`src/rtl/pb_run_ctrl.sv`:
```
// -----------------------------------------------------------------------------
// pb_run_ctrl
//   Pushbutton run controller for the CPU core. Debounces five board buttons
//   and sequences the core through a clock enable: timed core reset, halt,
//   single-step and free-run with a programmable enable divider. Also keeps
//   the LED display-page select.
//
// Ports
//   clk        in   system clock
//   rst        in   synchronous reset, active-high
//   pb[4:0]    in   raw buttons (async): 0 run/stop, 1 step, 2 core reset,
//                   3 page next, 4 page prev
//   cpu_halted in   core has executed a halt (level, clk domain)
//   cpu_en     out  core clock enable (registered)
//   cpu_rst    out  core synchronous reset, active-high (registered)
//   running    out  high while free-running (registered)
//   disp_sel   out  LED display page (registered)
// -----------------------------------------------------------------------------
module pb_run_ctrl #(
  parameter logic [15:0] DEB_CYCLES = 16'd50000,
  parameter logic [7:0]  RST_CYCLES = 8'd16,
  parameter logic [23:0] RUN_DIV    = 24'd1
) (
  input  logic       clk,
  input  logic       rst,
  input  logic [4:0] pb,
  input  logic       cpu_halted,
  output logic       cpu_en,
  output logic       cpu_rst,
  output logic       running,
  output logic [1:0] disp_sel
);

  typedef enum logic [1:0] {S_CRST, S_HALT, S_RUN, S_STEP} state_t;

  // ---------------------------------------------------------------------------
  // Button path: 2-flop synchronizer, per-bit debounce, rising-edge press pulse
  // ---------------------------------------------------------------------------
  logic [4:0]  r_sync1, r_sync2;
  logic [4:0]  r_deb, r_deb_d;
  logic [4:0]  r_press;
  logic [15:0] r_deb_cnt [5];

  // NOTE: sequential state is always written with <= so every flop samples
  // the pre-edge values of its sources, regardless of statement order.
  always_ff @(posedge clk) begin
    if (rst) begin
      r_sync1 <= '0;
      r_sync2 <= '0;
      r_deb   <= '0;
      r_deb_d <= '0;
      r_press <= '0;
      // NOTE: this is five small counters held in flops, not a RAM, so
      // clearing the whole array in reset costs nothing special.
      for (int i = 0; i < 5; i++) r_deb_cnt[i] <= '0;
    end else begin
      r_sync1 <= pb;
      r_sync2 <= r_sync1;
      r_deb_d <= r_deb;
      // One pulse, one cycle after the debounced level rises.
      r_press <= r_deb & ~r_deb_d;
      for (int i = 0; i < 5; i++) begin
        if (r_sync2[i] == r_deb[i]) begin
          r_deb_cnt[i] <= '0;
        end else if (r_deb_cnt[i] == DEB_CYCLES - 16'd1) begin
          r_deb[i]     <= r_sync2[i];
          r_deb_cnt[i] <= '0;
        end else begin
          r_deb_cnt[i] <= r_deb_cnt[i] + 16'd1;
        end
      end
    end
  end

  // ---------------------------------------------------------------------------
  // Run FSM with registered outputs
  // ---------------------------------------------------------------------------
  state_t      r_state, w_state_nxt;
  logic [7:0]  r_rst_cnt, w_rst_cnt_nxt;
  logic [23:0] r_div, w_div_nxt;
  logic        r_cpu_en, w_cpu_en_nxt;
  logic        r_cpu_rst, w_cpu_rst_nxt;
  logic        r_running, w_running_nxt;
  logic [1:0]  r_disp_sel, w_disp_sel_nxt;

  // NOTE: every signal gets a default before the case so no path leaves a
  // combinational output unassigned (which would infer a latch).
  always_comb begin
    w_state_nxt   = r_state;
    w_rst_cnt_nxt = r_rst_cnt;
    w_div_nxt     = r_div;
    w_cpu_en_nxt  = 1'b0;
    w_cpu_rst_nxt = 1'b0;
    w_running_nxt = 1'b0;

    // A reset press wins over everything else outside CRST; inside CRST it
    // is ignored and does not restart the reset timer.
    if (r_state != S_CRST && r_press[2]) begin
      w_state_nxt   = S_CRST;
      w_cpu_rst_nxt = 1'b1;
      w_rst_cnt_nxt = '0;
    end else begin
      case (r_state)
        S_CRST: begin
          if (r_rst_cnt == RST_CYCLES - 8'd1) begin
            w_state_nxt   = S_HALT;
            w_rst_cnt_nxt = '0;
          end else begin
            w_cpu_rst_nxt = 1'b1;
            w_rst_cnt_nxt = r_rst_cnt + 8'd1;
          end
        end
        S_HALT: begin
          // Run beats step when both arrive together.
          if (!cpu_halted && r_press[0]) begin
            w_state_nxt   = S_RUN;
            w_running_nxt = 1'b1;
            w_div_nxt     = '0;
          end else if (!cpu_halted && r_press[1]) begin
            w_state_nxt  = S_STEP;
            w_cpu_en_nxt = 1'b1;
          end
        end
        S_STEP: begin
          w_state_nxt = S_HALT;
        end
        S_RUN: begin
          if (cpu_halted || r_press[0]) begin
            // Leaving on a halt also suppresses a pulse due this cycle.
            w_state_nxt = S_HALT;
          end else begin
            w_running_nxt = 1'b1;
            if (r_div == RUN_DIV - 24'd1) begin
              w_cpu_en_nxt = 1'b1;
              w_div_nxt    = '0;
            end else begin
              w_div_nxt = r_div + 24'd1;
            end
          end
        end
        default: begin
          w_state_nxt   = S_CRST;
          w_cpu_rst_nxt = 1'b1;
          w_rst_cnt_nxt = '0;
        end
      endcase
    end

    // Page select runs in every state; opposing presses cancel.
    case ({r_press[4], r_press[3]})
      2'b01:   w_disp_sel_nxt = r_disp_sel + 2'd1;
      2'b10:   w_disp_sel_nxt = r_disp_sel - 2'd1;
      default: w_disp_sel_nxt = r_disp_sel;
    endcase
  end

  always_ff @(posedge clk) begin
    if (rst) begin
      r_state    <= S_CRST;
      r_rst_cnt  <= '0;
      r_div      <= '0;
      r_cpu_en   <= 1'b0;
      r_cpu_rst  <= 1'b1;
      r_running  <= 1'b0;
      r_disp_sel <= '0;
    end else begin
      r_state    <= w_state_nxt;
      r_rst_cnt  <= w_rst_cnt_nxt;
      r_div      <= w_div_nxt;
      r_cpu_en   <= w_cpu_en_nxt;
      r_cpu_rst  <= w_cpu_rst_nxt;
      r_running  <= w_running_nxt;
      r_disp_sel <= w_disp_sel_nxt;
    end
  end

  assign cpu_en   = r_cpu_en;
  assign cpu_rst  = r_cpu_rst;
  assign running  = r_running;
  assign disp_sel = r_disp_sel;

endmodule

```
`config.mk`:
```
export PLATFORM = asap7
export DESIGN_NAME = pb_run_ctrl
export DESIGN_NICKNAME = d
export VERILOG_FILES = /design/src/rtl/pb_run_ctrl.sv
export SDC_FILE = /design/constraint.sdc
export NUM_CORES = 1
export LEC_CHECK = 0
export BUFFER_PORTS_ARGS = -buffer_cell BUFx2_ASAP7_75t_R
export CAP_MARGIN = 0
export CORE_UTILIZATION = 37
export CORNER = BC
export CTS_CLUSTER_DIAMETER = 10
export DETAILED_ROUTE_END_ITERATION = 10
export HOLD_SLACK_MARGIN = 15.0
export MAX_ROUTING_LAYER = M5
export SYNTH_ARGS = -nofsm -noshare
export SYNTH_HDL_FRONTEND = slang
export SYNTH_SLANG_ARGS = --single-unit
```
`constraint.sdc`:
```
# times in ps, capacitances in fF
create_clock -name clk -period 620 [get_ports clk]
set_input_delay 31 -clock clk [delete_from_list [all_inputs] [get_ports clk]]
set_output_delay 31 -clock clk [all_outputs]
set_load 1 [all_outputs]
```
`asap7_excerpts/config.mk`:
```
# From asap7/config.mk (excerpt)
# The design's config.mk overrides what is set with ?=.
export DONT_USE_CELLS          = *x1p*_ASAP7* *xp*_ASAP7*
export DONT_USE_CELLS          += SDF* ICG*
export MIN_ROUTING_LAYER       ?= M2
export MIN_CLK_ROUTING_LAYER   ?= M4
export MAX_ROUTING_LAYER       ?= M7
```
`asap7_excerpts/tech.lef`:
```
# From asap7/lef/asap7_tech_1x_201209.lef (excerpt)
LAYER M2
  TYPE ROUTING ;
  DIRECTION HORIZONTAL ;
  WIDTH 0.018 ;
  PITCH 0.045 0.036 ;
END M2
LAYER M3
  TYPE ROUTING ;
  DIRECTION VERTICAL ;
  PITCH 0.036 ;
  WIDTH 0.018 ;
END M3
LAYER M4
  TYPE ROUTING ;
  DIRECTION HORIZONTAL ;
  PITCH 0.048 ;
  WIDTH 0.024 ;
END M4
LAYER M5
  TYPE ROUTING ;
  DIRECTION VERTICAL ;
  PITCH 0.048 ;
  WIDTH 0.024 ;
END M5
LAYER M6
  TYPE ROUTING ;
  DIRECTION HORIZONTAL ;
  PITCH 0.064 ;
  WIDTH 0.032 ;
END M6
LAYER M7
  TYPE ROUTING ;
  DIRECTION VERTICAL ;
  PITCH 0.064 ;
  WIDTH 0.032 ;
  TYPE ROUTING ;
  DIRECTION VERTICAL ;
END M7
# From asap7/lef/asap7sc7p5t_28_R_1x_220121a.lef (excerpt)
SITE asap7sc7p5t
  CLASS CORE ;
  SIZE 0.054 BY 0.270 ;
END asap7sc7p5t
```
`asap7_excerpts/setRC.tcl`:
```
# From asap7/setRC.tcl (excerpt)
# Resistance in kohm and capacitance in fF, per um of wire. Final timing uses extracted values instead.
set_layer_rc -layer M2 -resistance 4.62311E-02 -capacitance 1.84542E-01
set_layer_rc -layer M3 -resistance 3.63251E-02 -capacitance 1.53955E-01
set_layer_rc -layer M4 -resistance 2.03083E-02 -capacitance 1.89434E-01
set_layer_rc -layer M5 -resistance 1.93005E-02 -capacitance 1.71593E-01
set_layer_rc -layer M6 -resistance 1.18619E-02 -capacitance 1.76146E-01
set_layer_rc -layer M7 -resistance 1.25311E-02 -capacitance 1.47030E-01
set_wire_rc -signal -resistance 3.23151E-02 -capacitance 1.73323E-01
set_wire_rc -clock -resistance 5.13971E-02 -capacitance 1.44549E-01
```
`asap7_excerpts/cells.lib`:
```
/* Parts of the Liberty data used for synthesis and timing (excerpt, values as in the source).
   Cells: for some kinds of gate, the type with the most total area after synthesis (run 1). Some
   cells of the worst setup path after synthesis (run 1) are included. Some of that path's arcs have
   their delay table, with only the index points near the path's slews and loads. Units and nominal
   conditions, the same in each file, are given once. Other cells, attributes and tables are
   omitted. */
/* asap7/lib/NLDM/asap7sc7p5t_AO_RVT_FF_nldm_211120.lib.gz */
library (asap7sc7p5t_AO_RVT_FF_nldm_211120) {
  delay_model : table_lookup;
  capacitive_load_unit (1,ff);
  leakage_power_unit : "1pW";
  time_unit : "1ps";
  voltage_unit : "1V";
  nom_temperature : 0;
  nom_voltage : 0.77;
  operating_conditions (PVT_0P77V_0C) {
    process : 1;
    temperature : 0;
    voltage : 0.77;
  }
  lu_table_template (delay_template_7x7_x1) {
    variable_1 : input_net_transition;
    variable_2 : total_output_net_capacitance;
  }
  cell (AOI21x1_ASAP7_75t_R) {
    area : 0.11664;
    pin (Y) {
      direction : output;
      function : "(!A1 * !B) + (!A2 * !B)";
      timing () {
        related_pin : "A2";
        timing_sense : negative_unate;
        timing_type : combinational;
        cell_rise (delay_template_7x7_x1) {
          index_1 ("10, 20, 40");
          index_2 ("0.36, 0.72, 1.44");
          values ( \
            "7.76555, 8.77546, 10.6628", \
            "9.39493, 10.5845, 12.7651", \
            "11.7534, 13.1869, 15.8286" \
          );
        }
      }
    }
    pin (A1) {
      direction : input;
      capacitance : 1.23979;
      rise_capacitance : 1.22328;
      fall_capacitance : 1.23979;
    }
    pin (A2) {
      direction : input;
      capacitance : 1.08977;
      rise_capacitance : 1.08884;
      fall_capacitance : 1.08977;
    }
    pin (B) {
      direction : input;
      capacitance : 1.24162;
      rise_capacitance : 1.24162;
      fall_capacitance : 1.23913;
    }
  }
}
/* asap7/lib/NLDM/asap7sc7p5t_INVBUF_RVT_FF_nldm_220122.lib.gz */
library (asap7sc7p5t_INVBUF_RVT_FF_nldm_211120) {
  lu_table_template (delay_template_7x7_x1) {
    variable_1 : input_net_transition;
    variable_2 : total_output_net_capacitance;
  }
  cell (BUFx6f_ASAP7_75t_R) {
    area : 0.1458;
    pin (Y) {
      direction : output;
      function : "A";
      timing () {
        related_pin : "A";
        timing_sense : positive_unate;
        timing_type : combinational;
        cell_fall (delay_template_7x7_x1) {
          index_1 ("10, 20, 40");
          index_2 ("5.76, 11.52");
          values ( \
            "14.9841, 17.745", \
            "18.0847, 20.795", \
            "22.59, 25.426" \
          );
        }
      }
    }
    pin (A) {
      direction : input;
      capacitance : 1.33316;
      rise_capacitance : 1.33316;
      fall_capacitance : 1.32962;
    }
  }
}
/* asap7/lib/NLDM/asap7sc7p5t_OA_RVT_FF_nldm_211120.lib.gz */
library (asap7sc7p5t_OA_RVT_FF_nldm_211120) {
  cell (OAI21x1_ASAP7_75t_R) {
    area : 0.11664;
    leakage_power () {
      value : 91.5746;
    }
    pin (Y) {
      direction : output;
      function : "(!A1 * !A2) + (!B)";
    }
    pin (A1) {
      direction : input;
      capacitance : 1.23921;
      rise_capacitance : 1.23921;
      fall_capacitance : 1.22492;
    }
    pin (A2) {
      direction : input;
      capacitance : 1.07892;
      rise_capacitance : 1.07761;
      fall_capacitance : 1.07892;
    }
    pin (B) {
      direction : input;
      capacitance : 1.37889;
      rise_capacitance : 1.37827;
      fall_capacitance : 1.37889;
    }
  }
}
/* asap7/lib/NLDM/asap7sc7p5t_SIMPLE_RVT_FF_nldm_211120.lib.gz */
library (asap7sc7p5t_SIMPLE_RVT_FF_nldm_250407) {
  lu_table_template (delay_template_7x7) {
    variable_1 : input_net_transition;
    variable_2 : total_output_net_capacitance;
  }
  cell (AND3x1_ASAP7_75t_R) {
    area : 0.08748;
    cell_leakage_power : 64.4823;
    leakage_power () {
      value : 64.4823;
    }
    pin (Y) {
      direction : output;
      function : "(A * B * C)";
    }
    pin (A) {
      direction : input;
      capacitance : 0.653322;
      rise_capacitance : 0.652422;
      fall_capacitance : 0.653322;
    }
    pin (B) {
      direction : input;
      capacitance : 0.612447;
      rise_capacitance : 0.612447;
      fall_capacitance : 0.601276;
    }
    pin (C) {
      direction : input;
      capacitance : 0.645417;
      rise_capacitance : 0.645417;
      fall_capacitance : 0.633478;
    }
  }
  cell (NAND2x1_ASAP7_75t_R) {
    area : 0.08748;
    cell_leakage_power : 73.0228;
    leakage_power () {
      value : 73.0228;
    }
    pin (Y) {
      direction : output;
      function : "(!A) + (!B)";
    }
    pin (A) {
      direction : input;
      capacitance : 1.07898;
      rise_capacitance : 1.07898;
      fall_capacitance : 1.04531;
    }
    pin (B) {
      direction : input;
      capacitance : 1.08055;
      rise_capacitance : 1.07894;
      fall_capacitance : 1.08055;
    }
  }
  cell (OR3x1_ASAP7_75t_R) {
    area : 0.08748;
    cell_leakage_power : 72.8067;
    leakage_power () {
      value : 72.8067;
    }
    pin (Y) {
      direction : output;
      function : "(A) + (B) + (C)";
    }
    pin (A) {
      direction : input;
      capacitance : 0.653695;
      rise_capacitance : 0.653695;
      fall_capacitance : 0.652467;
    }
    pin (B) {
      direction : input;
      capacitance : 0.613187;
      rise_capacitance : 0.60146;
      fall_capacitance : 0.613187;
    }
    pin (C) {
      direction : input;
      capacitance : 0.646268;
      rise_capacitance : 0.633163;
      fall_capacitance : 0.646268;
    }
  }
  cell (OR4x2_ASAP7_75t_R) {
    area : 0.11664;
    pin (Y) {
      direction : output;
      function : "(A) + (B) + (C) + (D)";
      timing () {
        related_pin : "C";
        timing_sense : positive_unate;
        timing_type : combinational;
        cell_fall (delay_template_7x7) {
          index_1 ("10, 20, 40, 80");
          index_2 ("1.44, 2.88, 5.76");
          values ( \
            "32.0426, 35.3186, 40.5636", \
            "33.772, 37.0467, 42.2917", \
            "37.1491, 40.4303, 45.6838", \
            "42.4906, 45.891, 51.3268" \
          );
        }
      }
    }
    pin (A) {
      direction : input;
      capacitance : 0.656953;
      rise_capacitance : 0.656953;
      fall_capacitance : 0.655805;
    }
    pin (B) {
      direction : input;
      capacitance : 0.61397;
      rise_capacitance : 0.602273;
      fall_capacitance : 0.61397;
    }
    pin (C) {
      direction : input;
      capacitance : 0.611683;
      rise_capacitance : 0.599487;
      fall_capacitance : 0.611683;
    }
    pin (D) {
      direction : input;
      capacitance : 0.629715;
      rise_capacitance : 0.616013;
      fall_capacitance : 0.629715;
    }
  }
  cell (OR5x1_ASAP7_75t_R) {
    area : 0.11664;
    pin (Y) {
      direction : output;
      function : "(A) + (B) + (C) + (D) + (E)";
      timing () {
        related_pin : "E";
        timing_sense : positive_unate;
        timing_type : combinational;
        cell_fall (delay_template_7x7) {
          index_1 ("10, 20, 40");
          index_2 ("0.72, 1.44, 2.88, 5.76");
          values ( \
            "32.3439, 35.5111, 40.6736, 49.1681", \
            "33.7983, 36.968, 42.1233, 50.6051", \
            "36.176, 39.3605, 44.5211, 53.0345" \
          );
        }
      }
    }
    pin (A) {
      direction : input;
      capacitance : 0.56734;
      rise_capacitance : 0.56734;
      fall_capacitance : 0.565436;
    }
    pin (B) {
      direction : input;
      capacitance : 0.522478;
      rise_capacitance : 0.511084;
      fall_capacitance : 0.522478;
    }
    pin (C) {
      direction : input;
      capacitance : 0.520474;
      rise_capacitance : 0.508527;
      fall_capacitance : 0.520474;
    }
    pin (D) {
      direction : input;
      capacitance : 0.52088;
      rise_capacitance : 0.508005;
      fall_capacitance : 0.52088;
    }
    pin (E) {
      direction : input;
      capacitance : 0.561649;
      rise_capacitance : 0.547954;
      fall_capacitance : 0.561649;
    }
  }
}
/* asap7/lib/NLDM/asap7sc7p5t_SEQ_RVT_FF_nldm_220123.lib */
library (asap7sc7p5t_SEQ_RVT_FF_nldm_220123) {
  lu_table_template (delay_template_7x7) {
    variable_1 : input_net_transition;
    variable_2 : total_output_net_capacitance;
  }
  cell (DFFHQNx1_ASAP7_75t_R) {
    area : 0.2916;
    leakage_power () {
      value : 150.698;
    }
    pin (QN) {
      direction : output;
      function : "IQN";
      timing () {
        related_pin : "CLK";
        timing_sense : non_unate;
        timing_type : rising_edge;
        cell_fall (delay_template_7x7) {
          index_1 ("5, 10, 20");
          index_2 ("1.44, 2.88, 5.76, 11.52");
          values ( \
            "35.789, 41.5655, 50.4255, 65.2031", \
            "37.3171, 43.095, 51.954, 66.7169", \
            "40.0331, 45.8049, 54.6668, 69.46" \
          );
        }
      }
    }
    pin (CLK) {
      direction : input;
      capacitance : 0.52201;
      rise_capacitance : 0.517449;
      fall_capacitance : 0.52201;
    }
    pin (D) {
      direction : input;
      capacitance : 0.62135;
      rise_capacitance : 0.62135;
      fall_capacitance : 0.619256;
    }
    ff (IQN,IQNN) {
      clocked_on : "CLK";
      next_state : "!D";
    }
  }
}
```
# [After elaboration in Yosys (flattened, before gate mapping)]
# Memory sizes are Yosys's and may differ from the RTL's.
# Index checks and enable logic that the tools add are counted.
[word_totals] elab_cells=181 mem_bits_rw=80 n_memories=1 latch_bits=0 in_bits=8 reg_bits=64 rom_bits=0
[classes] bitwise_logic=23 n_mul=0 div_mod_pow=0 muxes=93 shifts=0 magnitude_cmp=0 reduce_logical=18 eq_ne=21 n_addsub=9
[mem_list] name="r_deb_cnt" words=5 word_bits=16 rd=5 rd_ports_with_merged_regs=0 wr=5 line_no="42" source="logic [15:0] r_deb_cnt [5];"
[ops] op="16-bit two-way mux" n=15
[ops] op="16-bit by 1-bit adder with 16-bit output, second input constant" n=5
[ops] op="16-bit == test, second input constant" n=5
[ops] op="24-bit two-way mux" n=3
[ops] op="1-bit two-way mux" n=65
[ops] op="24-bit one-hot mux with 2 select lines" n=1
[ops] op="24-bit by 1-bit adder with 24-bit output, second input constant" n=1
[ops] op="24-bit logical NOT" n=1
[ops] op="1-bit bitwise OR" n=15
[ops] op="2-bit AND reduction" n=5
[ops] op="8-bit by 1-bit adder with 8-bit output, second input constant" n=1
[ops] op="8-bit by 4-bit == test with 1-bit output, second input constant" n=1
[ops] op="2-bit two-way mux" n=4
[ops] op="8-bit two-way mux" n=1
[ops] op="2-bit != test, second input constant" n=4
[ops] op="2-bit one-hot mux with 4 select lines" n=1
[ops] op="2-bit == test, second input constant" n=3
[ops] op="1-bit inverter" n=6
[ops] op="2-bit nonzero test" n=3
[ops] op="5-bit AND" n=1
[ops] op="1-bit == test" n=5
[ops] op="5-bit inverter" n=1
[ops] op="2-bit by 1-bit == test with 1-bit output, second input constant" n=2
[ops] op="1-bit one-hot mux with 2 select lines" n=2
[ops] op="11 further kinds" n=13

# [Longest topological paths before layout]
# Gate-level depths: netlist (run 1).
[logic_depth] word_depth=7 mapped_depth=8 mapped_depth_nobuf=5

# [Worst setup path after synthesis (run 1)]
# No wires, ideal clock.
[synth_path] path_type="reg2reg" start="register r_div[2]" end="register r_div[21]" arrival_time_ps=192.3 setup_ps=14.5 synth_period_minus_slack_ps=206.8 setup_slack_ps=413.2 path_buffers=1 path_stages_with_launch=7 path_cell_list="DFFHQNx1 > OR4x2 > OR5x1 > AO21x1 > BUFx6f > OR4x1 > AOI21x1"
[synth_between] elab_chain_cells=4 elab_cells_between_ends=5
[synth_lines] item="from (decl)" line_no="80" source="logic [23:0] r_div, w_div_nxt;"
[synth_lines] item="from (signal assigned)" line_no="169" source="r_div <= w_div_nxt;"
[synth_lines] item="24-bit by 1-bit adder with 24-bit output or 24-bit logical NOT (tied branches)" line_no="137, 133"
[synth_lines] item="24-bit two-way mux (*)" line_no="133" source="if (r_div == RUN_DIV - 24'd1) begin"
[synth_lines] item="24-bit two-way mux (*)" line_no="128" source="if (cpu_halted || r_press[0]) begin"
[synth_lines] item="24-bit one-hot mux with 2 select lines (*)" line_no="103" source="case (r_state)"
# Mark *: on every way between the ends. The rest lies on a longest branch, timed or not. The select of a mux whose other input is x is not followed.
# A chain may end at the register's enable or synchronous reset.

# [Cells and area after synthesis (run 1), for the excerpt's cell types]
[synth_cells_by_type] cell_type="DFFHQNx1" n=144 area_um2=41.990
[synth_cells_by_type] cell_type="AND3x1" n=64 area_um2=5.599
[synth_cells_by_type] cell_type="NAND2x1" n=59 area_um2=5.161
[synth_cells_by_type] cell_type="OR3x1" n=49 area_um2=4.287
[synth_cells_by_type] cell_type="OAI21x1" n=22 area_um2=2.566
[synth_cells_by_type] cell_type="AOI21x1" n=13 area_um2=1.516
[synth_cells_by_type] cell_type="OR5x1" n=8 area_um2=0.933
[synth_cells_by_type] cell_type="OR4x2" n=3 area_um2=0.350
[synth_cells_by_type] cell_type="BUFx6f" n=1 area_um2=0.146
[synth_cells_by_type] cell_type="other types (24)" n=311 area_um2=30.254
[synth_cells_by_type] cell_type="all cells" n=674 area_um2=92.802

# [Worst setup path after synthesis (run 1), arc by arc]
# No wires, ideal clock.
[synth_launch] path_type="reg2reg" launch_clk_at_ps=0.0
[synth_path_arcs] cell_type="DFFHQNx1" pins="CLK->QN" edge_in_out="rise->fall" in_slew_ps=0.0 fanout=5 output_load_fF=3.87 arc_delay_ps=43.1
[synth_path_arcs] cell_type="OR4x2" pins="C->Y" edge_in_out="fall->fall" in_slew_ps=29.4 fanout=4 output_load_fF=3.31 arc_delay_ps=39.4
[synth_path_arcs] cell_type="OR5x1" pins="E->Y" edge_in_out="fall->fall" in_slew_ps=17.2 fanout=2 output_load_fF=1.87 arc_delay_ps=38.1
[synth_path_arcs] cell_type="AO21x1" pins="B->Y" edge_in_out="fall->fall" in_slew_ps=17.8 fanout=1 output_load_fF=1.33 arc_delay_ps=19.6
[synth_path_arcs] cell_type="BUFx6f" pins="A->Y" edge_in_out="fall->fall" in_slew_ps=10.2 fanout=7 output_load_fF=6.89 arc_delay_ps=15.6
[synth_path_arcs] cell_type="OR4x1" pins="D->Y" edge_in_out="fall->fall" in_slew_ps=9.3 fanout=1 output_load_fF=1.09 arc_delay_ps=27.6
[synth_path_arcs] cell_type="AOI21x1" pins="A2->Y" edge_in_out="fall->rise" in_slew_ps=11.9 fanout=1 output_load_fF=0.62 arc_delay_ps=8.8
[synth_capture] arrival_time_ps=192.3 required_ps=605.5 setup_slack_ps=413.2

==> metrics.md, run 1 <==
| Metric | Value |
|---|---|
| Share of layout cells above drive strength 1 | 27.9% |
| ANT cells | 0 |
| Mapped Nets | 682 |
| WP data required | 681 ps |
| Distinct cells, synth | 33 |
| Cell Pwr Density | 7530 nW/um2 |
| Clk_skew | 4.02 ps |
| Buffers on Ports | 12 |
| RR Endpoint | r_deb_cnt[4][9]$_SDFF_PN0_ |
| Max frequency | 4.39 GHz |
| R2R Path Start | r_deb_cnt[4][0]$_SDFF_PN0_ |
| Routed Antenna Nets | 0 |
| Clk pwr share | 52.3% |
| Synthesized instance count | 674 |
| Worst min path class | in -> reg |
| Vias in the first global route | 5,530 |
| CTS tree | done |
| Detailed Route WL | 1.37 mm |
| Largest net degree at the start of global routing | 25 |
| Ys async rst share | 0% |
| Setup crit end kind | flop |
| Die Area | 318 um2 |
| Longest Clk Path Bufs | 2 |
| DPL Wire Length | 959 um |
| Gr ovfl total | 0 |
| Via density | 6.75 |
| Fin crit share | 36.7% |
| Post-synth top area cell | DFFHQNx1 |
| Final Hold Viols | 0 |
| Post-synth top cells | 144 x DFFHQNx1, 64 x AND3x1, 59 x NAND2x1, 53 x INVx1, 49 x OR3x1 |
| # H-tree levels | 4 |
| DIE HEIGHT | 17.8 um |
| Outcome | complete, no violations |
| Iter 0 DRT Violations | 185 |
| Via Count | 5,617 |
| Root Buffer | BUFx4 |
| Fill cell count | 1,136 |
| Unrepaired setup endpoints after global routing | false |
| Wirelength per Cell | 1.65 um |
| CP max-delay cell | OA211x2 |
| Max Cap Viol | 0 |
| Min-delay src | rst |
| Standard-cell row count | 58 |
| #FFs+latches synth | 144 |
| Final Net Count | 714 |
| Internal | 0.624 mW |
| Worst-Skew Late Latency | 62 ps |
| Post-route minimum period | 228 ps |
| Slew HR | 67.8% |
| Setup ws final | 392 ps |
| Fin area | 103 um2 |
| Worst Hold End | r_sync2[3]$_SDFF_PP0_ |
| Comb power frac | 2.0% |
| Cts bufs inserted | 17 |
| Pleak | 63.5 nW |
| Flop pwr share | 45.7% |
| Slew @ Worst Pin | 103 ps |
| FF-to-FF path depth | 5 |
| Crit-path cells | OR4x2 > INVx1 > AND4x1 > NOR3x1 > OA211x2 |
| DRC | 0 |
| Min-Delay Path Depth | 3 |
| Share of the synthesized area in the top cell type | 45.2% |
| Kind of critical path | reg -> reg |
| Reg clk slew, reported paths | 12 ps |
| Synth area leaders | DFFHQNx1 45%, AND3x1 6.0%, NAND2x1 5.6% |
| Chip width | 17.8 um |
| Post-synth design cell area | 92.8 um2 |
| TritonRoute pass-1 iters | 3 |
| Postcts setup bufs | 0 |
| CP arrival | 289 ps |
| CP max stage delay | 49 ps |
| Mapped Avg Cell Area | 0.138 um2 |
| GRT Util Overall | 7.05% |
| Layout area overhead | 11.0% |
| Most frequent cell after synthesis | DFFHQNx1 |
| Fin Setup TNS | 0 ps |
| CP Launch Type | flop |
| Max Slew Vio Count | 0 |
| Max VDD drop | 0.00294 V |
| Sw Ratio | 19.5% |
| Critical Path Fanout Max | 15 |
| Pre-CTS setup slack | 389 ps |
| Starting density of the core | 37.6% |
| Clock tree sinks | 144 |
| R2R setup slack | 392 ps |
| Sequential fraction of the synthesis area | 45.2% |
| Ys flop type | DFFHQNx1 |
| Core area | 247 um2 |
| DP Area | 95.3 um2 |
| Worst hold margin | 14.6 ps |
| # setup viols final | 0 |
| Final GP Congestion | 0.605 |
| Yosys warning count | 1 |
| First-pass GRT wire length | 2.36 mm |
| Top-level I/O count | 13 |
| Sw power | 0.152 mW |
[logic make-up after synthesis]
group | count (synthesis) | synth area share, %
AND/OR/NAND/NOR | 356 | 36.0
XOR/XNOR | 28 | 4.85
flip-flops | 144 | 45.2
AO/OA/AOI/OAI | 71 | 9.51
buffers and inverters | 75 | 4.41
[state kept, by name, indices dropped and copies added (netlist names), 2 cells and up]
| name | count |
|---|---|
| disp_sel | 2 |
| r_press | 5 |
| r_rst_cnt | 8 |
| r_sync1 | 5 |
| r_deb_cnt | 80 |
| r_deb | 5 |
| r_deb_d | 5 |
| r_div | 24 |
| r_sync2 | 5 |
| r_state | 2 |
[placed cells by master, fill, tap and decap left out, drive strengths merged]
| cell type | instances |
|---|---|
| OR4 | 34 |
| AO211 | 1 |
| OA31 | 5 |
| AND2 | 38 |
| NOR3 | 7 |
| BUF | 61 |
| OA211 | 7 |
| OR3 | 50 |
| AO31 | 3 |
| AO21 | 10 |
| AND4 | 21 |
| OA21 | 10 |
| INV | 56 |
| AOI21 | 13 |
| OAI21 | 22 |
| NAND2 | 59 |
| XNOR2 | 12 |
| OR2 | 31 |
| XOR2 | 16 |
| AND3 | 73 |
| OR5 | 8 |
| NOR2 | 25 |
| DFFHQN | 144 |
| AND5 | 10 |
[timing repair]
item                                    CTS  global route
endpoints found under the hold margin    20             0
endpoints found under the setup margin    0             0
hold buffers                             23             0
resized for setup                         0             0
[power by group through the flow]
stage               Sequential [mW]  Combinational, mW  Clock, mW
floorplan                     0.365             0.0112          0
global placement              0.365             0.0122          0
detailed placement            0.365             0.0124          0
CTS                           0.355             0.0155      0.411
global route                  0.354             0.0163      0.422
finish                        0.355             0.0155      0.406
[critical path: cells and delay by family (launching register included)]
kind | cells | cell delay, ps
simple gates | 3 | 113
buf+inv | 1 | 13
compound gates | 1 | 49
flops | 1 | 48
[stage by stage]
step                power [mW]  util [%]  cells
finish                   0.776      41.7    832
global route             0.792      41.7    832
CTS                      0.781      41.7    832
detailed placement       0.378      38.6    780
global placement         0.378      38.6    780
floorplan                0.376         -    674
[how the worst max path moves through the flow]
| stage | slack [ps] | cells after the start | startpoint | end |
|---|---|---|---|---|
| 3_3_place_gp | 392 | 5 | r_deb_cnt[4][0]$_SDFF_PN0_ | r_deb_cnt[4][9]$_SDFF_PN0_ |
| 2_1_floorplan | 413 | 6 | r_div[2]$_SDFFE_PP0P_ | r_div[21]$_SDFFE_PP0P_ |
| 4_1_cts | 393 | 5 | r_deb_cnt[4][0]$_SDFF_PN0_ | r_deb_cnt[4][9]$_SDFF_PN0_ |
| 3_5_place_dp | 389 | 5 | r_deb_cnt[4][0]$_SDFF_PN0_ | r_deb_cnt[4][9]$_SDFF_PN0_ |
| 5_1_grt | 385 | 5 | r_deb_cnt[4][0]$_SDFF_PN0_ | r_deb_cnt[4][9]$_SDFF_PN0_ |
| 6_report | 392 | 5 | r_deb_cnt[4][0]$_SDFF_PN0_ | r_deb_cnt[4][9]$_SDFF_PN0_ |
[area by class of cell]
| cell class | count | area (um2) | share of cell area [%] |
|---|---|---|---|
| tap | 116 | 3.38 | 3.28 |
| inverter | 53 | 2.32 | 2.25 |
| multi-input combinational | 455 | 46.7 | 45.4 |
| timing repair buffer | 35 | 2.55 | 2.48 |
| clock inverter | 3 | 0.306 | 0.297 |
| sequential | 144 | 42.0 | 40.8 |
| clock buffer | 26 | 5.73 | 5.56 |
[metal layers]
layer  routed length [um]  vias up  GRT usage [%]
M1                      -     2399              -
M2                    599     3029           12.2
M3                    704      167           11.1
M4                     56       22           1.91
M5                     15        0           1.12
M6                      0        0              -
M7                      0        -              -
Note: power is estimated with default switching activity, not from simulation.
==> run 2, diff against run 1 <==
clock period = 205 ps   (was 620 ps; I/O delays follow)
==> run 2 against run 1 <==
Compared with the run above: routed wire length grew 7.6%; non-clock buffer count increased by 84; register-to-register slack worse by 390 ps; via count up 7.0%; cell area is 8.1% higher; clock skew up 0.40 ps; flip-flop and latch count is the same; critical path type unchanged; largest power group unchanged.
==> metrics.md, run 2 (synthesis results as in run 1) <==
| Metric | Value |
|---|---|
| ANT cells | 0 (unchanged) |
| CTS tree | done (unchanged) |
| Crit-path cells | OR4x2 > OR4x1 > OR5x1 > XNOR2x1 > AND2x2 (was OR4x2 > INVx1 > AND4x1 > NOR3x1 > OA211x2) |
| WP data required | 262 ps (was 681 ps) |
| Fill cell count | 1,122 (was 1,136) |
| # H-tree levels | 4 (unchanged) |
| Max frequency | 5.00 GHz (was 4.39 GHz) |
| Max Slew Vio Count | 0 (unchanged) |
| Delay-heaviest family, CP | simple AND/OR/NAND/NOR gates (unchanged) |
| Wirelength per Cell | 1.61 um (was 1.65 um) |
| Postcts setup bufs | 0 (unchanged) |
| Max VDD drop | 0.00846 V (was 0.00294 V) |
| Kind of critical path | reg -> reg (unchanged) |
| Share of layout cells above drive strength 1 | 36.2% (was 27.9%) |
| Layout area overhead | 20.0% (was 11.0%) |
| Clock tree sinks | 144 (unchanged) |
| CP arrival | 258 ps (was 289 ps) |
| Setup crit end kind | flop (unchanged) |
| CP bufs+invs | 0 (was 1) |
| GRT Util Overall | 7.57% (was 7.05%) |
| Finished Layout Cells | 919 (was 832) |
| Commonest non-fill, non-tap cell in the layout | DFFHQNx1 (unchanged) |
| Max reg flops | 80 (unchanged) |
| TritonRoute pass-1 iters | 3 (unchanged) |
| Sw power | 0.514 mW (was 0.152 mW) |
| Via Count | 6,009 (was 5,617) |
| Final GP Congestion | 0.613 (was 0.605) |
| CP startpoint | r_deb_cnt[4][2]$_SDFF_PN0_ (was r_deb_cnt[4][0]$_SDFF_PN0_) |
| Comb power frac | 2.5% (was 2.0%) |
| Reg clk slew, reported paths | 14 ps (was 12 ps) |
| Post-route minimum period | 200 ps (was 228 ps) |
| Unrepaired setup endpoints after global routing | false (unchanged) |
| Vias in the first global route | 5,959 (was 5,530) |
| Die Area | 318 um2 (unchanged) |
| CP Launch Type | flop (unchanged) |
| Fin crit share | 97.6% (was 36.7%) |
| Worst-Skew Late Latency | 63 ps (was 62 ps) |
| Fin Setup TNS | 0 ps (unchanged) |
| Cell count after placement | 853 (was 780) |
| R2R Path Start | r_deb_cnt[4][2]$_SDFF_PN0_ (was r_deb_cnt[4][0]$_SDFF_PN0_) |
| Outcome | complete, no violations (unchanged) |
| Final Net Count | 798 (was 714) |
| CP max-delay cell | DFFHQNx1 (was OA211x2) |
| Min-delay src | cpu_halted (was rst) |
| # setup viols final | 0 (unchanged) |
| Commonest non-fill, non-tap cells in the layout | 144 x DFFHQNx1, 68 x BUFx3, 64 x AND3x1 (was 144 x DFFHQNx1, 64 x AND3x1, 59 x NAND2x1) |
| Gr ovfl total | 0 (unchanged) |
| DIE HEIGHT | 17.8 um (unchanged) |
| Routed Antenna Nets | 0 (unchanged) |
| Largest net degree at the start of global routing | 17 (was 25) |
| Root Buffer | BUFx4 (unchanged) |
| Buffers on Ports | 12 (unchanged) |
| CP max stage delay | 44 ps (was 49 ps) |
| Cts bufs inserted | 17 (unchanged) |
| Starting density of the core | 37.6% (unchanged) |
| Final Hold Viols | 0 (unchanged) |
| Slew HR | 78.0% (was 67.8%) |
| DPL Wire Length | 1.04 mm (was 959 um) |
| Pleak | 75.5 nW (was 63.5 nW) |
| Iter 0 DRT Violations | 189 (was 185) |
| Max Cap Viol | 0 (unchanged) |
| Clk_skew | 4.42 ps (was 4.02 ps) |
| Cell Pwr Density | 21,300 nW/um2 (was 7530 nW/um2) |
| First-pass GRT wire length | 2.53 mm (was 2.36 mm) |
| Internal | 1.86 mW (was 0.624 mW) |
| Largest reg by FF count | r_deb_cnt (unchanged) |
| Slew @ Worst Pin | 70.6 ps (was 103 ps) |
| Critical Path Fanout Max | 6 (was 15) |
| Detailed Route WL | 1.48 mm (was 1.37 mm) |
| Chip width | 17.8 um (unchanged) |
| Sw Ratio | 21.6% (was 19.5%) |
| Longest Clk Path Bufs | 2 (unchanged) |
| DRC | 0 (unchanged) |
| Top-level I/O count | 13 (unchanged) |
| Largest registers | r_deb_cnt (80), r_div (24), r_rst_cnt (8) (unchanged) |
| Worst min path class | in -> reg (unchanged) |
| Standard-cell row count | 58 (unchanged) |
| Clk pwr share | 52.5% (was 52.3%) |
| Flop pwr share | 45.0% (was 45.7%) |
| Core area | 247 um2 (unchanged) |
| Via density | 6.54 (was 6.75) |
==> run 2: power groups by stage <==
stage | sequential [mW] | clock (mW) | combinational, mW
6_report | 1.07 | 1.25 | 0.0590
5_1_grt | 1.07 | 1.30 | 0.0617
4_1_cts | 1.07 | 1.26 | 0.0588
3_5_place_dp | 1.10 | 0 | 0.0445
3_3_place_gp | 1.10 | 0 | 0.0438
2_1_floorplan | 1.10 | 0 | 0.0337
==> run 2: through the flow <==
| step | hold slack (ps) | util (%) | setup WS [ps] | cell area (um2) | power, mW |
|---|---|---|---|---|---|
| after floorplan | 12.4 | - | -0.830 | 92.8 | 1.14 |
| after global placement | 24.1 | 41.3 | 2.81 | 102 | 1.15 |
| after detailed placement | 24.2 | 41.3 | -1.81 | 102 | 1.15 |
| after CTS | 15.5 | 45.0 | 4.23 | 111 | 2.39 |
| after global routing | 15.0 | 45.1 | 0.583 | 111 | 2.43 |
| final | 17.9 | 45.1 | 4.90 | 111 | 2.38 |
==> run 2: area by class of cell <==
| class | instances | area [um2] | area share, % |
|---|---|---|---|
| Tap cell | 116 | 3.38 | 3.04 |
| Timing Repair Buffer | 119 | 10.0 | 9.01 |
| Clock buffer | 23 | 5.26 | 4.73 |
| Inverter | 53 | 2.32 | 2.08 |
| Clock inverter | 9 | 1.34 | 1.20 |
| Multi-Input combinational cell | 455 | 47.0 | 42.2 |
| Sequential cell | 144 | 42.0 | 37.7 |
==> run 2: per-layer routing <==
metal	up-vias	global-route usage, %	routed length (um)
M4	19	1.96	56
M2	3298	12.5	630
M1	2568	-	-
M6	0	-	0
M3	124	12.3	773
M7	-	-	0
M5	0	1.40	18
==> run 2: worst paths after layout <==
| kind | endpoint | slack (ps) | cells after the start |
|---|---|---|---|
| worst max-delay path | r_deb_cnt[4][15]$_SDFF_PN0_ | 5 | 5 |
| worst min register to register | r_sync2[0]$_SDFF_PP0_ | 31 | 1 |
| worst max register to register | r_deb_cnt[4][15]$_SDFF_PN0_ | 5 | 5 |
| worst min-delay path | cpu_en$_SDFF_PP0_ | 18 | 7 |
==> run 2: repair_timing <==
| item | 4_1_cts | 5_1_grt |
|---|---|---|
| resized for setup | 1 | 2 |
| hold buffers | 34 | 0 |
| setup endpoints to repair | 4 | 5 |
| hold endpoints to repair | 55 | 0 |
==> run 2: tightest hold or removal path, cell delays in order <==
cell and delay [ps]:
BUFx2 10, BUFx2 12, BUFx2 12, BUFx2 14, INVx1 7, BUFx2 14
AND4x1 13
==> run 3, diff against run 2 <==
CTS_CLUSTER_DIAMETER = 40   (was 10)
SETUP_SLACK_MARGIN = 10.0   (was unset)
==> run 3 against run 2 <==
Compared with the run above: worst setup slack improved by 4.2 ps; maximum frequency increased by 2.1%; clock-buffer cell count decreased by 2; final cell count is 0.44% higher; die area unchanged; sequential power about the same; register-to-register slack improved by 4 ps; cell area is 0.89% lower; clock power is 16% lower; critical endpoint is now r_div[22]$_SDFFE_PP0P_; global-route usage decreased by 0.18 points; combinational power rose by 2%; sequential share of layout area up 0.37 points.
==> metrics.md, run 3 (synthesis results as in run 1) <==
| Metric | Value |
|---|---|
| Final GP Congestion | 0.610 (was 0.613) |
| CP Launch Type | flop (unchanged) |
| Root Buffer | BUFx4 (unchanged) |
| Fin Setup TNS | 0 ps (unchanged) |
| Worst min path class | in -> reg (unchanged) |
| Share of layout cells above drive strength 1 | 37.4% (was 36.2%) |
| Fill cell count | 1,137 (was 1,122) |
| Standard-cell row count | 58 (unchanged) |
| Unrepaired setup endpoints after global routing | true (was false) |
| Max frequency | 5.10 GHz (was 5.00 GHz) |
| Max Slew Vio Count | 0 (unchanged) |
| Pre-CTS setup slack | 5.75 ps (was -1.81 ps) |
| Core area | 247 um2 (unchanged) |
| Max VDD drop | 0.0116 V (was 0.00846 V) |
| GRT Util Overall | 7.39% (was 7.57%) |
| DIE HEIGHT | 17.8 um (unchanged) |
| Largest registers | r_deb_cnt (80), r_div (24), r_rst_cnt (8) (unchanged) |
| DP Area | 102 um2 (about the same) |
| Wirelength per Cell | 1.57 um (was 1.61 um) |
| Setup crit end kind | flop (unchanged) |
| Gr ovfl total | 0 (unchanged) |
| Outcome | complete, no violations (unchanged) |
| DRC | 0 (unchanged) |
| Starting density of the core | 37.6% (unchanged) |
| Via Count | 5,988 (was 6,009) |
| CP arrival | 250 ps (was 258 ps) |
| Final Hold Viols | 0 (unchanged) |
| Kind of critical path | reg -> reg (unchanged) |
| Max reg flops | 80 (unchanged) |
| Clock tree sinks | 144 (unchanged) |
| First-pass GRT wire length | 2.47 mm (was 2.53 mm) |
| Iter 0 DRT Violations | 84 (was 189) |
| Routed Antenna Nets | 0 (unchanged) |
| Commonest non-fill, non-tap cell in the layout | DFFHQNx1 (unchanged) |
| Via density | 6.49 (was 6.54) |
| Critical Path Fanout Max | 7 (was 6) |
| Slew HR | 73.6% (was 78.0%) |
| Largest net degree at the start of global routing | 19 (was 17) |
| Slew @ Worst Pin | 84.5 ps (was 70.6 ps) |
| WP data required | 259 ps (was 262 ps) |
| Cell Pwr Density | 19,800 nW/um2 (was 21,300 nW/um2) |
| Die Area | 318 um2 (unchanged) |
| TritonRoute pass-1 iters | 4 (was 3) |
| Top-level I/O count | 13 (unchanged) |
| Post-route minimum period | 196 ps (was 200 ps) |
| Clk_skew | 4.24 ps (was 4.42 ps) |
| Commonest non-fill, non-tap cells in the layout | 142 x DFFHQNx1, 75 x BUFx3, 64 x AND3x1 (was 144 x DFFHQNx1, 68 x BUFx3, 64 x AND3x1) |
| Worst-Skew Late Latency | 63 ps (about the same) |
| DR WL M4 | 70 um (was 56 um) |
| Longest Clk Path Bufs | 2 (unchanged) |
| Detailed Route WL | 1.45 mm (was 1.48 mm) |
| Layout area overhead | 18.9% (was 20.0%) |
| Final Net Count | 803 (was 798) |
| DPL Wire Length | 1.05 mm (was 1.04 mm) |
| # H-tree levels | 4 (unchanged) |
| ANT cells | 0 (unchanged) |
| Post-layout util | 44.7% (was 45.1%) |
| Setup ws final | 9.05 ps (was 4.90 ps) |
| Fin crit share | 95.6% (was 97.6%) |
| Vias in the first global route | 5,779 (was 5,959) |
| Max Cap Viol | 0 (unchanged) |
| Largest reg by FF count | r_deb_cnt (unchanged) |
| Fin area | 110 um2 (was 111 um2) |
| Cts bufs inserted | 17 (unchanged) |
| CTS tree | done (unchanged) |
| # setup viols final | 0 (unchanged) |
| Buffers on Ports | 12 (unchanged) |
| M3 wire len | 752 um (was 773 um) |
| Reg clk slew, reported paths | 12 ps (was 14 ps) |
| Chip width | 17.8 um (unchanged) |
| Pleak | 75.2 nW (was 75.5 nW) |
| Tot Pwr | 2.18 mW (was 2.38 mW) |
| Wl on M2 | 603 um (was 630 um) |
[run 3: cell type report]
type,instances,area (um2),area share [%]
Timing Repair Buffer,123,10.3,9.32
Tap cell,116,3.38,3.07
Clock buffer,21,4.18,3.79
Clock inverter,10,0.933,0.846
Sequential cell,144,42.0,38.1
Multi-Input combinational cell,456,47.2,42.8
Inverter,53,2.35,2.13
[run 3: timing repair]
action	4_1_cts	5_1_grt
gates cloned	0	1
hold endpoints to repair	47	0
pin swaps	0	6
gates resized for setup	3	5
setup buffers	0	8
setup endpoints to repair	8	27
hold buffers	33	0
[run 3: routing by layer]
layer / part of all wire (%) / global-route usage [%]
M2: 42 / 12.6
M3: 52 / 11.9
M4: 4.8 / 1.84
M5: 1.2 / 1.30
M6: 0 / -
M7: 0 / -
[run 3: power by group]
part / total (mW) / internal (mW) / switching (mW)
clock: 1.05 / 0.603 / 0.451
combinational: 0.0602 / 0.0314 / 0.0287
sequential: 1.07 / 1.07 / 0.00410
[run 3: worst paths after layout]
kind / from / end / slack [ps] / cells past startpoint
setup reg to reg: r_div[1]$_SDFFE_PP0P_ / r_div[22]$_SDFFE_PP0P_ / 9 / 5
hold / removal: cpu_halted / cpu_en$_SDFF_PP0_ / 17 / 7
hold reg to reg: r_sync1[0]$_SDFF_PP0_ / r_sync2[0]$_SDFF_PP0_ / 33 / 1
setup / recovery: r_div[1]$_SDFFE_PP0P_ / r_div[22]$_SDFFE_PP0P_ / 9 / 5
[run 3: per-stage QoR]
| step | cells | hold slack, ps |
|---|---|---|
| 3_5_place_dp | 850 | 24.2 |
| 5_1_grt | 923 | 16.0 |
| 4_1_cts | 914 | 15.9 |
| 2_1_floorplan | 674 | 12.4 |
| 3_3_place_gp | 850 | 24.3 |
| 6_report | 923 | 17.3 |
[run 3: worst max-delay path, stage by stage (launching register included)]
cell      delay (ps)
DFFHQNx1          43
OR4x2             34
OR5x1             38
AOI21x1           23
AND5x1            33
OA21x2            16
